`src/rtl/stream_max_pkg.sv`:
```
// Shared defaults for the attention-datapath reducers (stream and parallel Min/Max).
package stream_max_pkg;
    localparam int SM_DATA_WIDTH  = 16;
    localparam int SM_DATA_LENGTH = 8;
endpackage

```
`src/rtl/stream_max_if.sv`:
```
// Element stream in, row max/argmax result out; both sides are valid/ready.
interface stream_max_if
    import stream_max_pkg::*;
#(
    parameter int DATA_WIDTH  = SM_DATA_WIDTH,
    parameter int DATA_LENGTH = SM_DATA_LENGTH
);
    localparam int IDX_WIDTH = $clog2(DATA_LENGTH);

    logic                  in_valid;
    logic                  in_ready;
    logic [DATA_WIDTH-1:0] in_data;
    logic                  out_valid;
    logic                  out_ready;
    logic [DATA_WIDTH-1:0] out_max;
    logic [IDX_WIDTH-1:0]  out_idx;

    modport slave (
        input  in_valid, in_data, out_ready,
        output in_ready, out_valid, out_max, out_idx
    );

    modport master (
        output in_valid, in_data, out_ready,
        input  in_ready, out_valid, out_max, out_idx
    );
endinterface

```
`src/rtl/stream_max.sv`:
```
// Serial signed max/argmax over DATA_LENGTH elements; ties keep the earliest index.
module stream_max
    import stream_max_pkg::*;
#(
    parameter int DATA_WIDTH  = SM_DATA_WIDTH,
    parameter int DATA_LENGTH = SM_DATA_LENGTH
) (
    input  logic         clk,
    input  logic         rst_n,
    stream_max_if.slave  s_if
);
    localparam int IDX_WIDTH = $clog2(DATA_LENGTH);
    localparam logic [IDX_WIDTH-1:0] LAST_IDX = IDX_WIDTH'(DATA_LENGTH - 1);

    typedef enum logic {
        COLLECT = 1'b0,
        OUTPUT  = 1'b1
    } state_t;

    state_t                        r_state;
    state_t                        w_state_nxt;
    logic                          r_in_ready;
    logic                          r_out_valid;
    logic                          w_in_ready_nxt;
    logic                          w_out_valid_nxt;
    logic [IDX_WIDTH-1:0]          r_cnt;
    logic [IDX_WIDTH-1:0]          r_idx;
    logic signed [DATA_WIDTH-1:0]  r_max;
    logic                          w_in_acc;
    logic                          w_out_acc;
    logic                          w_last;

    assign w_in_acc  = s_if.in_valid && r_in_ready;
    assign w_out_acc = r_out_valid && s_if.out_ready;
    assign w_last    = (r_cnt == LAST_IDX);

    // Handshake flags are flopped from the next state, so neither depends
    // combinationally on in_valid/out_ready of the current cycle.
    always_ff @(posedge clk or negedge rst_n) begin
        if (!rst_n) begin
            r_state     <= COLLECT;
            r_in_ready  <= 1'b0;
            r_out_valid <= 1'b0;
        end else begin
            r_state     <= w_state_nxt;
            r_in_ready  <= w_in_ready_nxt;
            r_out_valid <= w_out_valid_nxt;
        end
    end

    always_comb begin
        w_state_nxt = r_state;
        case (r_state)
            COLLECT: if (w_in_acc && w_last) w_state_nxt = OUTPUT;
            OUTPUT:  if (w_out_acc)          w_state_nxt = COLLECT;
            default:                         w_state_nxt = COLLECT;
        endcase
    end

    always_comb begin
        w_in_ready_nxt  = (w_state_nxt == COLLECT);
        w_out_valid_nxt = (w_state_nxt == OUTPUT);
    end

    always_ff @(posedge clk or negedge rst_n) begin
        if (!rst_n) begin
            r_cnt <= '0;
            r_idx <= '0;
            r_max <= '0;
        end else if (w_in_acc) begin
            r_cnt <= w_last ? '0 : r_cnt + 1'b1;
            if (r_cnt == '0) begin
                r_max <= s_if.in_data;
                r_idx <= '0;
            end else if ($signed(s_if.in_data) > r_max) begin
                r_max <= s_if.in_data;
                r_idx <= r_cnt;
            end
        end
    end

    assign s_if.in_ready  = r_in_ready;
    assign s_if.out_valid = r_out_valid;
    assign s_if.out_max   = r_max;
    assign s_if.out_idx   = r_idx;
endmodule

```
`src/flat_wrapper.sv`:
```
// flat-port wrapper written by rule: the top's interface ports become plain ports
module stream_max_flat import stream_max_pkg::*;
#(
    parameter int DATA_WIDTH  = SM_DATA_WIDTH,
    parameter int DATA_LENGTH = SM_DATA_LENGTH
)
  (clk, rst_n, s_if_in_valid, s_if_in_data, s_if_out_ready, s_if_in_ready, s_if_out_valid, s_if_out_max, s_if_out_idx);
  stream_max_if #(.DATA_WIDTH(DATA_WIDTH), .DATA_LENGTH(DATA_LENGTH)) s_if_i ();
  input  logic clk;
  input  logic rst_n;
  input wire logic [$bits(s_if_i.in_valid)-1:0] s_if_in_valid;
  input wire logic [$bits(s_if_i.in_data)-1:0] s_if_in_data;
  input wire logic [$bits(s_if_i.out_ready)-1:0] s_if_out_ready;
  output wire logic [$bits(s_if_i.in_ready)-1:0] s_if_in_ready;
  output wire logic [$bits(s_if_i.out_valid)-1:0] s_if_out_valid;
  output wire logic [$bits(s_if_i.out_max)-1:0] s_if_out_max;
  output wire logic [$bits(s_if_i.out_idx)-1:0] s_if_out_idx;
  assign s_if_i.in_valid = s_if_in_valid;
  assign s_if_i.in_data = s_if_in_data;
  assign s_if_i.out_ready = s_if_out_ready;
  assign s_if_in_ready = s_if_i.in_ready;
  assign s_if_out_valid = s_if_i.out_valid;
  assign s_if_out_max = s_if_i.out_max;
  assign s_if_out_idx = s_if_i.out_idx;
  stream_max #(.DATA_WIDTH(DATA_WIDTH), .DATA_LENGTH(DATA_LENGTH)) u_core (.clk(clk), .rst_n(rst_n), .s_if(s_if_i));
endmodule
```
`config.mk`:
```
export PLATFORM = asap7
export DESIGN_NAME = stream_max_flat
export DESIGN_NICKNAME = d
export VERILOG_FILES = /design/src/rtl/stream_max_pkg.sv /design/src/rtl/stream_max_if.sv /design/src/rtl/stream_max.sv /design/src/flat_wrapper.sv
export SDC_FILE = /design/constraint.sdc
export NUM_CORES = 1
export LEC_CHECK = 0
export BUFFER_PORTS_ARGS = -buffer_cell BUFx2_ASAP7_75t_R
export CAP_MARGIN = 10
export CORE_MARGIN = 3
export CORE_UTILIZATION = 35
export CORNER = TC
export CTS_CLUSTER_SIZE = 20
export DETAILED_ROUTE_END_ITERATION = 6
export PLACE_DENSITY_LB_ADDON = 0.12
export SLEW_MARGIN = 20
export SYNTH_ARGS = -nofsm -noshare
export SYNTH_HDL_FRONTEND = slang
export SYNTH_SLANG_ARGS = --single-unit
```
`constraint.sdc`:
```
# times in ps, capacitances in fF
create_clock -name clk -period 720 [get_ports clk]
set_clock_uncertainty 20 [all_clocks]
set_input_delay 72 -clock clk [delete_from_list [all_inputs] [get_ports clk]]
set_output_delay 72 -clock clk [all_outputs]
set_load 1 [all_outputs]
```
* Word level (Yosys, flattened, before mapping)
Cells that the tools add are included.
Widths: inputs -> output; s select.
** Operators by class
- Add/sub/neg operators :: 1
- Multiply operators :: 0
- Div/mod/pow operators :: 0
- Order comparisons :: 1
- Equal/unequal tests :: 1
- Shift-type cells :: 0
- Mux-type cells :: 8
- Bitwise gates (word level) :: 2
- Reductions and logical operators :: 6
** Operator list (number)
- $mux 16 :: 2
- $gt 16x16->1 :: 1
- $mux 3 :: 3
- $add 3x1->3 const B :: 1
- $eq 3x3->1 const B :: 1
- $logic_and 1x1->1 :: 3
- $logic_not 3->1 :: 1
- $mux 1 :: 2
- $not 1->1 :: 2
- $pmux 1 s2 :: 1
- $reduce_and 2->1 :: 1
- $reduce_bool 2->1 :: 1
** Storage, ports and cells
- Register bits :: 24
- Bits in latches :: 0
- Memory bits (writable) :: 0
- ROM bits :: 0
- Bits of input ports :: 20
- Output and inout port bits :: 21
- Logic and storage cells :: 24
- Memories kept :: 0

* Logic depth before layout (Yosys ltp)
Gate-level depths: netlist of run 1.
- Word-level depth :: 5
- Gate-level depth with buffers :: 9
- Mapped depth without buffers :: 6

* Worst setup path before layout of run 1
OpenSTA, ideal clock, no wires.
- Kind :: reg2reg
- Start :: register u_core.r_max[12], in the netlist u_core.s_if.out_max[12]
- End :: register u_core.r_max[9], in the netlist u_core.s_if.out_max[9]
- Setup time :: 19.7 ps
- Data arrival time :: 298.6 ps
- Required time :: 680.3 ps
- Setup slack :: 381.6 ps
- Stages on the path, launching flop included :: 9
- Path buffers :: 2
- Period minus slack after synthesis :: 338.4 ps
- Path through :: DFFASRHQNx1 -> XOR2x1 -> AND5x2 -> OA211x2 -> AOI211x1 -> BUFx6f -> BUFx12f -> NAND3x1 -> AND3x2
** Between the ends
- Cells in the longest elaborated chain, start to end :: 3
** RTL lines
- from (decl) :: line stream_max.sv:28 : logic signed [DATA_WIDTH-1:0] r_max;
- from (signal assigned) :: line stream_max.sv:73 : r_max <= s_if.in_data;
- from (signal assigned) :: line stream_max.sv:76 : r_max <= s_if.in_data;
- $gt 16x16->1 :: line stream_max.sv:75 : end else if ($signed(s_if.in_data) > r_max) begin
- $reduce_bool 2->1 (no source line)
- $reduce_and 2->1 (no source line)
Every way passes these cells.
A chain may end at the register's enable or synchronous reset.

* Worst setup path in the final report of run 1
Ends and elaborated chain as after synthesis.

==> results of run 1 <==
## per-layer routing
metal | vias up | GRT usage [%] | part of all wire [%]
M1 | 979 | - | -
M3 | 100 | 7.47 | 47
M7 | - | 0 | 0
M5 | 0 | 1.53 | 5.5
M2 | 1397 | 8.31 | 40
M6 | 0 | 0 | 0
M4 | 28 | 1.51 | 7.8
## state kept, by name (all words and copies together) (netlist names)
| register | flops |
|---|---|
| u_core.s_if.in_ready | 1 |
| u_core.r_state | 1 |
| u_core.r_cnt | 3 |
| u_core.s_if.out_idx | 3 |
| u_core.s_if.out_max | 16 |
## cell usage in the layout, fill, tap and decap left out
master,netlist,routed
AO21x1,18,18
TIEHIx1,1,24
XOR2x1,6,6
XNOR2x2,3,3
OA21x2,1,1
DFFASRHQNx1,24,24
AOI22x1,1,1
AOI211x1,1,1
OAI21x1,2,2
OR3x1,19,19
NAND2x1,22,22
OA211x2,19,19
AOI221x1,2,2
AOI21x1,2,2
OR2x2,4,4
MAJx2,2,2
AO221x1,2,2
XOR2x2,6,6
OR4x1,19,19
AND3x1,19,19
NAND3x1,16,16
BUFx3,2,3
AO22x1,5,5
AND5x2,1,1
INVx3,0,1
AND2x2,8,8
INVx1,25,25
AND5x1,2,2
AO211x2,1,1
AND3x2,1,1
BUFx2,18,44
AND4x1,2,2
## kinds of logic after synthesis
logic type | count (synthesis) | share of synthesized area, %
adder cells (fa/ha/maj) | 2 | 0.794
other | 1 | 0.132
AND/OR/NAND/NOR | 113 | 35.2
buffers and inverters | 48 | 9.84
XOR/XNOR | 15 | 7.54
flip-flops | 24 | 27.5
AO/OA/AOI/OAI | 54 | 19.0
## repair_timing
action	CTS	global route
setup buffers	0	0
endpoints found under the hold margin	1	0
hold buffers	1	0
## power by group
group / total, mW / internal (mW) / switching, mW / leakage (nW)
combinational: 0.232 / 0.123 / 0.110 / 18.5
clock: 0.0190 / 0.00496 / 0.0141 / 0.281
sequential: 0.106 / 0.0706 / 0.0356 / 4.24
## layout make-up
class,instances,area [sq um]
Inverter,25,1.09
Sequential cell,24,9.10
Multi-Input combinational cell,184,20.7
Timing Repair Buffer,44,3.25
Fill cell,519,53.9
Clock buffer,3,0.219
Tie cell,24,1.05
Clock inverter,1,0.0729
Tap cell,70,2.04
## how the worst max path moves through the flow
stage                                 start                      to  slack (ps)  cells after the start
finish              u_core.s_if.out_max[12]  u_core.s_if.out_max[9]         226                      7
floorplan           u_core.s_if.out_max[12]  u_core.s_if.out_max[9]         382                      8
detailed placement         s_if_in_data[10]  u_core.s_if.out_max[9]         236                      8
global route        u_core.s_if.out_max[12]  u_core.s_if.out_max[9]         214                      7
CTS                 u_core.s_if.out_max[12]  u_core.s_if.out_max[9]         229                      7
global placement           s_if_in_data[12]  u_core.s_if.out_max[5]         236                      8
## per-stage QoR
stage	cell area [sq um]	cells
floorplan	34.1	280
global placement	37.1	370
detailed placement	37.1	370
CTS	37.5	375
global route	37.5	375
finish	37.5	375
==> summary.txt, run 1 <==
Layout
  – Share of layout cells above drive strength 1: 30.8%
  – Final Core Density: between 40% and 50%
  – Area Overhead vs Synth: 13.4%
  – Antenna diodes: 0
  – Layout Nets: between 300 and 400

Flow run
  – Max Cap Violations: 0

Drt
  – M4 routed WL: ~63 um
  – Vias per std cell: ~6.7
  – Final wirelength: ~810 um
  – Drt pass-1 iters: 4
  – Initial DRC Count: a little over 70
  – Via count: 2504
  – Post-DRT Antenna Nets: 0
  – # DRC: 0
  – Wl on M2: about 320 um
  – M3 Wirelength: around 380 um
  – WL/cell: ~2.2 um

Worst setup path
  – Reg2reg setup slack: approximately 230 ps
  – Worst Path Required: roughly 740 ps
  – RR Startpoint: u_core.s_if.out_max[12]
  – CP delay by family, top: compound AO/OA/AOI/OAI gates
  – R2r worst-path depth: 7
  – Worst Path Max Fanout: 22
  – WS Path Type: flop to flop
  – CP Cell Sequence: XOR2x1, AND5x2, OA211x2, AOI211x1, BUFx3, NAND3x1, AND3x2
  – Buf/Inv on CP: 1
  – Max incr delay on CP: between 100 and 150 ps
  – Crit. End Element: flop
  – Crit path launch type: flop
  – Worst R2R End: u_core.s_if.out_max[9]
  – Critical path arrival: slightly above 500 ps
  – CP max-delay cell: AOI211x1

Synthesis
  – Syn_area_per_cell: 0.129 sq um
  – Synth top area cells: DFFASRHQNx1 (28%), NAND3x1 (7.8%), OA211x2 (6.7%)
  – Mapped Area: between 30 and 40 sq um
  – Cells after Synth: between 200 and 300
  – Prevailing post-synth register cell: DFFASRHQNx1
  – Cell with the most instances after synthesis: INVx1
  – Distinct cells, synth: 33
  – Seq/Total Area, Yosys: 27.5%
  – Asr flop ratio synth: 100%
  – Flops & latches, synth: 24
  – Syn. warnings: 1
  – Synth cell count leaders: INVx1 (25), DFFASRHQNx1 (24), NAND2x1 (22)
  – Top-area cell type share of the netlist area: about 28%
  – Area leader, netlist: DFFASRHQNx1

Clocking
  – Clk buf depth: 2
  – CTS clock-pin slew for the worst setup and hold paths: slightly above 50 ps
  – CTS tree: built
  – Clock sinks: 24
  – Clock root buffer: BUFx2
  – Clk Latency, worst-skew pair: ~54 ps
  – Inserted Clock Buffers: 3
  – CTS resizes: 0
  – CTS H-tree lvls: 1

Floorplan
  – Starting Density: between 30% and 40%
  – Rows: 35
  – I/O pin count: just over 40
  – Die height: roughly 16 um
  – Die area: 247 sq um
  – Die Wd: 15.7 um
  – Core ar.: 91.3 sq um

Outcome
  – Status: complete, no violations

Timing
  – Relative slew margins: roughly a quarter
  – Fin. Hold Viols: 0
  – Setup slack after layout: ~230 ps
  – Final worst path period need: a little under 500 ps
  – Unrepaired setup endpoints after global routing: false
  – Final setup fails: 0
  – Hold Slack: 6.57 ps
  – Max Freq: ~2000 MHz
  – Least-Margin Pin Slew: 235 ps
  – Final Max Slew Viols: 0
  – Total negative setup slack: 0 ps
  – Crit share post-route: 68.6%

Placed design
  – Dpl hpwl: 581 um
  – IO Port Bufs: 40
  – Global placement routability congestion: around 0.52
  – Setup WS pre-CTS: 236 ps

Pwr
  – Power Total: approximately 360 uW
  – VDD IR max: 1.96 mV
  – Power per cell area: 9530 nW/um^2
  – Static Leak: ~23 nW

Global route
  – Vias in the first global route: about 2300
  – Largest net degree at the start of global routing: 34
  – Remaining Overflow, GRT: 0
  – First-pass GRT wire length: between 1000 and 1500 um
  – Tot GR Track Use: under 10%

Hold path
  – Min-Delay Path Class: input pin to asynchronous set/reset pin
Note: power is estimated with default switching activity, not from simulation.
==> inputs of run 2 (changes only) <==
clock period = 395 ps   (was 720 ps; I/O delays follow)
==> run 2 against run 1 <==
Against the previous run: design area is 2.5% higher; count of clock-buffer cells in the layout is the same; critical endpoint unchanged; global-route usage is 0.14 points higher; combinational power up 88%; via count rose by 3.4%; cell count rose by 2.7%; register-to-register slack worse by 190 ps; die area unchanged; wire length increased by 1.8%; fmax increased by 38%; clock power increased by 73%; highest routed layer unchanged.
==> summary.txt, run 2 (synthesis gave the netlist of run 1 again) <==
Outcome
  – Status: complete, no violations

Drt
  – Final wirelength: 826 um (+1.8%)
  – Vias per std cell: 6.73 (+0.75%)
  – Via count: 2590 (+3.4%)
  – Post-DRT Antenna Nets: 0 (unchanged)
  – M4 routed WL: 76 um (+21%)
  – Drt pass-1 iters: 3 (-1)
  – Wl on M2: 321 um (-0.62%)
  – # DRC: 0 (unchanged)
  – Initial DRC Count: 60 (-15%)
  – M3 Wirelength: 383 um (+1.1%)
  – WL/cell: 2.15 um (-0.80%)

Timing
  – Max Freq: 2800 MHz (+38%)
  – Unrepaired setup endpoints after global routing: false
  – Least-Margin Pin Slew: 116 ps (-119 ps)
  – Final Max Slew Viols: 0 (unchanged)
  – Crit share post-route: 90.5% (+22 points)
  – Final setup fails: 0 (unchanged)
  – Relative slew margins: 63.7% (+37 points)
  – Final worst path period need: 358 ps (-136 ps)
  – Total negative setup slack: 0 ps (unchanged)
  – Fin. Hold Viols: 0 (unchanged)

Clocking
  – Postcts setup bufs: 0 (unchanged)
  – Clock sinks: 24 (unchanged)
  – CTS tree: built
  – CTS H-tree lvls: 1 (unchanged)
  – Clock root buffer: BUFx2
  – Inserted Clock Buffers: 3 (unchanged)
  – Clk buf depth: 2 (unchanged)
  – CTS clock-pin slew for the worst setup and hold paths: 45 ps (-5 ps)
  – Clk Latency, worst-skew pair: 52 ps (-2 ps)

Layout
  – Final Core Density: 42.1% (+1.0 points)
  – Fillers: 531 (+2.3%)
  – Most common cell after layout, fill and taps aside: BUFx2
  – Share of layout cells above drive strength 1: 33.0% (+2.2 points)
  – Layout Nets: 336 (+3.1%)
  – Max reg flops: 16 (unchanged)
  – Area of the multi-input gates: 20.7 sq um (unchanged)
  – Most frequent cells in the layout: BUFx2 (48), INVx1 (25), DFFASRHQNx1 (24), TIEHIx1 (24), NAND2x1 (22)
  – Antenna diodes: 0 (unchanged)
  – Area Overhead vs Synth: 16.2%
  – FF/Latch Area: 9.10 sq um (unchanged)

Worst setup path
  – Worst Path Required: 411 ps (-327 ps)
  – Worst Path Max Fanout: 26 (+18%)
  – Buf/Inv on CP: 1 (unchanged)
  – CP delay by family, top: simple AND/OR/NAND/NOR gates
  – CP max-delay cell: DFFASRHQNx1
  – Crit path launch type: flop
  – Max incr delay on CP: 89 ps (-19 ps)
  – Crit. End Element: flop
  – WS Path Type: flop to flop
  – CP Cell Sequence: OR2x2, AND5x1, OA211x2, AOI211x1, BUFx6f, NAND3x1, AND3x2
  – Critical path arrival: 374 ps (-138 ps)

Global route
  – First-pass GRT wire length: 1290 um (+4.3%)
  – Vias in the first global route: 2463 (+5.5%)
  – Largest net degree at the start of global routing: 51 (+50%)
  – Remaining Overflow, GRT: 0 (unchanged)
  – Tot GR Track Use: 4.01% (+0.14 points)

Floorplan
  – Die area: 247 sq um (unchanged)
  – Core ar.: 91.3 sq um (unchanged)
  – Starting Density: 36.2% (unchanged)
  – I/O pin count: 41 (unchanged)
  – Rows: 35 (unchanged)
  – Die height: 15.7 um (unchanged)
  – Die Wd: 15.7 um (unchanged)

Pwr
  – Static Leak: 24.4 nW (+6.0%)
  – Power per cell area: 17200 nW/um^2 (+81%)
  – VDD IR max: 4.06 mV (+110%)

Placed design
  – Dpl hpwl: 590 um (+1.5%)
  – IO Port Bufs: 40 (unchanged)
  – Global placement routability congestion: 0.532 (+2.1%)

Flow run
  – Max Cap Violations: 0 (unchanged)

Hold path
  – Min-Delay Path Class: input pin to asynchronous set/reset pin
[run 2: cell count changes in the layout (fill, tap and decap cells not counted), sizes merged]
cell	change
BUF	+10
[run 2: worst paths after layout]
kind	cells past startpoint	slack, ps	to	startpoint
worst min register to register	2	51	u_core.s_if.in_ready	u_core.r_state
worst max register to register	7	37	u_core.s_if.out_max[9]	u_core.s_if.out_max[8]
max in group asynchronous	3	317	u_core.r_cnt[1]	rst_n
worst min-delay path	3	7	u_core.s_if.out_max[14]	rst_n
worst max-delay path	7	37	u_core.s_if.out_max[9]	u_core.s_if.out_max[8]
min in group clk	3	10	u_core.s_if.out_max[5]	s_if_in_data[5]
[run 2: metal layers]
metal  GRT usage [%]  vias up  share of wire [%]
M7                 0        -                  0
M5              1.42        0                5.3
M6                 0        0                  0
M3              7.66      111                 46
M2              8.64     1448                 39
M1                 -      998                  -
M4              1.80       33                9.2
[run 2: area by class of cell]
type | instances | share of cell area (%)
tie | 24 | 2.73
timing repair buffer | 54 | 10.9
clock inverter | 1 | 0.190
tap | 70 | 5.31
sequential | 24 | 23.7
clock buffer | 3 | 0.569
inverter | 25 | 2.85
multi-input combinational | 184 | 53.8
[run 2: worst register-to-register path, stage delays in order, from the launching register on]
cell	delay, ps
DFFASRHQNx1	89
OR2x2	34
AND5x1	43
OA211x2	29
AOI211x1	24
BUFx6f	36
NAND3x1	37
AND3x2	31
[run 2: power breakdown]
part / switching [mW] / total (mW) / internal [mW]
Combinational: 0.203 / 0.436 / 0.233
Clock: 0.0238 / 0.0328 / 0.00902
Sequential: 0.0652 / 0.194 / 0.129
Total: 0.292 / 0.663 / 0.371
[run 2: what timing repair did]
action,in CTS,in global routing
resized for setup,0,0
endpoints found under the hold margin,26,0
hold buffers,5,0
[run 2: through the flow]
step           setup slack, ps  hold slack [ps]  instances  cell area, sq um  total power, mW
3_3_place_gp              48.2             34.3        376              37.8            0.633
6_report                  37.4             6.64        385              38.4            0.663
4_1_cts                   41.2             7.80        385              38.4            0.670
3_5_place_dp              47.2             34.6        376              37.8            0.635
2_1_floorplan             56.6            -1.66        280              34.1            0.574
5_1_grt                   24.5             7.11        385              38.4            0.696
==> inputs of run 3 (changes only) <==
clock period = 290 ps   (was 395 ps; I/O delays follow)
==> run 3 against run 2 <==
Against the previous run: the run now ends with negative hold slack, negative setup slack unresolved; combinational power up 75%; count of clock-buffer cells in the layout unchanged; core utilization grew 5.1 points; first-iteration DRC count is 33% lower; sequential share of layout area down 2.6 points; hold slack worse by 6.7 ps; register-to-register slack worse by 87 ps; non-clock buffer count rose by 45; largest cell class unchanged; highest routed layer unchanged; wire length is 4.7% higher; flip-flop and latch count stayed put.
==> summary.txt, run 3 (synthesis gave the netlist of run 1 again) <==
Layout
  – Share of layout cells above drive strength 1: 41.4% (+8.4 points)
  – Final Core Density: 47.1% (+5.1 points)
  – Area of the multi-input gates: 20.7 sq um (unchanged)
  – Antenna diodes: 0 (unchanged)
  – Most common cell after layout, fill and taps aside: BUFx2
  – Fillers: 526 (-0.94%)
  – Most frequent cells in the layout: BUFx2 (50), BUFx3 (40), INVx1 (25), DFFASRHQNx1 (24), TIEHIx1 (24)
  – Max reg flops: 16 (unchanged)
  – Layout Nets: 381 (+13%)
  – Post-route cell area: 43.1 sq um (+12%)
  – Area Overhead vs Synth: 30.3%
  – FF/Latch Area: 9.10 sq um (unchanged)

Global route
  – Vias in the first global route: 2564 (+4.1%)
  – First-pass GRT wire length: 1330 um (+2.9%)
  – Remaining Overflow, GRT: 0 (unchanged)
  – Tot GR Track Use: 4.16% (+0.15 points)
  – Largest net degree at the start of global routing: 27 (-47%)

Clocking
  – CTS H-tree lvls: 1 (unchanged)
  – CTS tree: built
  – Inserted Clock Buffers: 3 (unchanged)
  – Clk buf depth: 2 (unchanged)
  – Clk Latency, worst-skew pair: 54 ps (+2 ps)
  – Clock root buffer: BUFx2
  – CTS clock-pin slew for the worst setup and hold paths: 50 ps (+5 ps)
  – Clock sinks: 24 (unchanged)

Timing
  – Max Freq: 2950 MHz (+5.4%)
  – Crit share post-route: 117% (+26 points)
  – Fin. Hold Viols: 1 (+1)
  – Hold Slack: -0.0724 ps (-6.72 ps)
  – Relative slew margins: 63.6% (-0.11 points)
  – Setup slack after layout: -49.3 ps (-86.6 ps)
  – Final Max Slew Viols: 0 (unchanged)
  – Least-Margin Pin Slew: 117 ps (+0.355 ps)
  – Unrepaired setup endpoints after global routing: true
  – Final worst path period need: 339 ps (-18.4 ps)
  – Final setup fails: 19 (+19)

Floorplan
  – Die area: 247 sq um (unchanged)
  – I/O pin count: 41 (unchanged)
  – Die height: 15.7 um (unchanged)
  – Rows: 35 (unchanged)
  – Core ar.: 91.3 sq um (unchanged)
  – Starting Density: 36.2% (unchanged)
  – Die Wd: 15.7 um (unchanged)

Pwr
  – Internal: 602 uW (+62%)
  – VDD IR max: 5.81 mV (+43%)
  – Switching Fraction: 41.5% (-2.5 points)
  – Power per cell area: 23900 nW/um^2 (+39%)
  – Comb power frac: 74.1% (+8.3 points)
  – P_sw: 428 uW (+47%)
  – Static Leak: 31.0 nW (+27%)
  – Seq pwr share: 21.4% (-7.9 points)
  – Clock Power Share: 4.5% (-0.5 points)
  – Power Total: 1.03 mW (+55%)

Worst setup path
  – Max incr delay on CP: 78 ps (-10 ps)
  – Buf/Inv on CP: 2 (+1)
  – CP delay by family, top: simple AND/OR/NAND/NOR gates
  – CP Cell Sequence: OR2x2, AND5x2, OA211x2, AOI211x1, BUFx3, BUFx10, NAND3x1, AND3x2
  – Worst Path Required: 308 ps (-103 ps)
  – Worst Path Max Fanout: 8 (-69%)
  – CP max-delay cell: DFFASRHQNx1
  – WS Path Type: flop to flop
  – Crit path launch type: flop
  – Crit. End Element: flop
  – Critical path arrival: 357 ps (-17 ps)

Placed design
  – IO Port Bufs: 40 (unchanged)
  – Global placement routability congestion: 0.538 (+1.1%)
  – Post-DP Area: 41.4 sq um (+9.7%)
  – Dpl hpwl: 630 um (+6.9%)

Drt
  – Via count: 2818 (+8.8%)
  – Drt pass-1 iters: 4 (+1)
  – Initial DRC Count: 40 (-33%)
  – WL/cell: 2.01 um (-6.2%)
  – Post-DRT Antenna Nets: 0 (unchanged)
  – Final wirelength: 865 um (+4.7%)
  – Vias per std cell: 6.55 (-2.6%)
  – # DRC: 0 (unchanged)

Flow run
  – Max Cap Violations: 0 (unchanged)

Outcome
  – Failing checks: negative hold slack, negative setup slack
  – Status: finished with violations

Hold path
  – Min-Delay Path Class: input pin to flop
==> run 3: cell count changes in the layout (fill, tap and decap cells not counted) <==
cell	change
BUFx4f	+1
BUFx2	+2
BUFx3	+33
BUFx6f	+7
BUFx12f	+1
BUFx10	+1
==> run 3: metal layers <==
layer | vias to the layer above | part of all wire, % | wire length [um] | track usage [%]
M4 | 33 | 11 | 91 | 1.83
M6 | 0 | 0 | 0 | 0
M7 | - | 0 | 0 | 0
M3 | 150 | 46 | 400 | 7.88
M2 | 1545 | 38 | 331 | 9.09
M5 | 0 | 4.7 | 41 | 1.47
M1 | 1090 | - | - | -
==> run 3: layout make-up <==
class	instances	share of cell area, %
inverter	25	2.54
clock inverter	1	0.169
tie	24	2.44
clock buffer	3	0.508
sequential	24	21.1
timing repair buffer	99	20.5
tap	70	4.74
multi-input combinational	184	48.0
==> run 3: through the flow <==
step	setup slack, ps	hold slack [ps]	setup TNS (ps)	cells
5_1_grt	-60.8	0.357	-1021	430
3_5_place_dp	-40.1	24.1	-677	413
3_3_place_gp	-39.0	23.9	-603	413
2_1_floorplan	-45.8	-12.2	-805	280
6_report	-49.3	-0.0724	-809	430
4_1_cts	-46.7	0.367	-764	430
==> run 3: tightest hold or removal path, stage by stage <==
cell    delay (ps)
BUFx2           19
OR4x1           32
AND3x1          16
==> run 3: what timing repair did <==
| action | 4_1_cts | 5_1_grt |
|---|---|---|
| pin swaps | 7 | 8 |
| gates resized for setup | 9 | 1 |
| cloned | 3 | 0 |
| endpoints found under the setup margin | 19 | 19 |
| hold endpoints to repair | 26 | 0 |
| setup buffers | 3 | 0 |
| hold buffers | 7 | 0 |
==> run 3: power groups by stage <==
stage	sequential [mW]	combinational (mW)	clock, mW
6_report	0.220	0.763	0.0466
5_1_grt	0.224	0.803	0.0483
4_1_cts	0.220	0.770	0.0465
3_5_place_dp	0.225	0.722	0
3_3_place_gp	0.225	0.719	0
2_1_floorplan	0.246	0.536	0
==> run 3: worst paths after layout <==
kind | from | endpoint | slack [ps] | cells after the start
worst max-delay path | u_core.s_if.out_max[14] | u_core.s_if.out_max[9] | -49 | 8
min in group asynchronous | rst_n | u_core.s_if.out_max[14] | 7 | 4
worst max register to register | u_core.s_if.out_max[14] | u_core.s_if.out_max[9] | -49 | 8
worst min-delay path | s_if_in_data[7] | u_core.s_if.out_max[7] | -0.07 | 3
worst min register to register | u_core.r_state | u_core.s_if.in_ready | 50 | 2
max in group asynchronous | rst_n | u_core.s_if.out_max[7] | 207 | 4
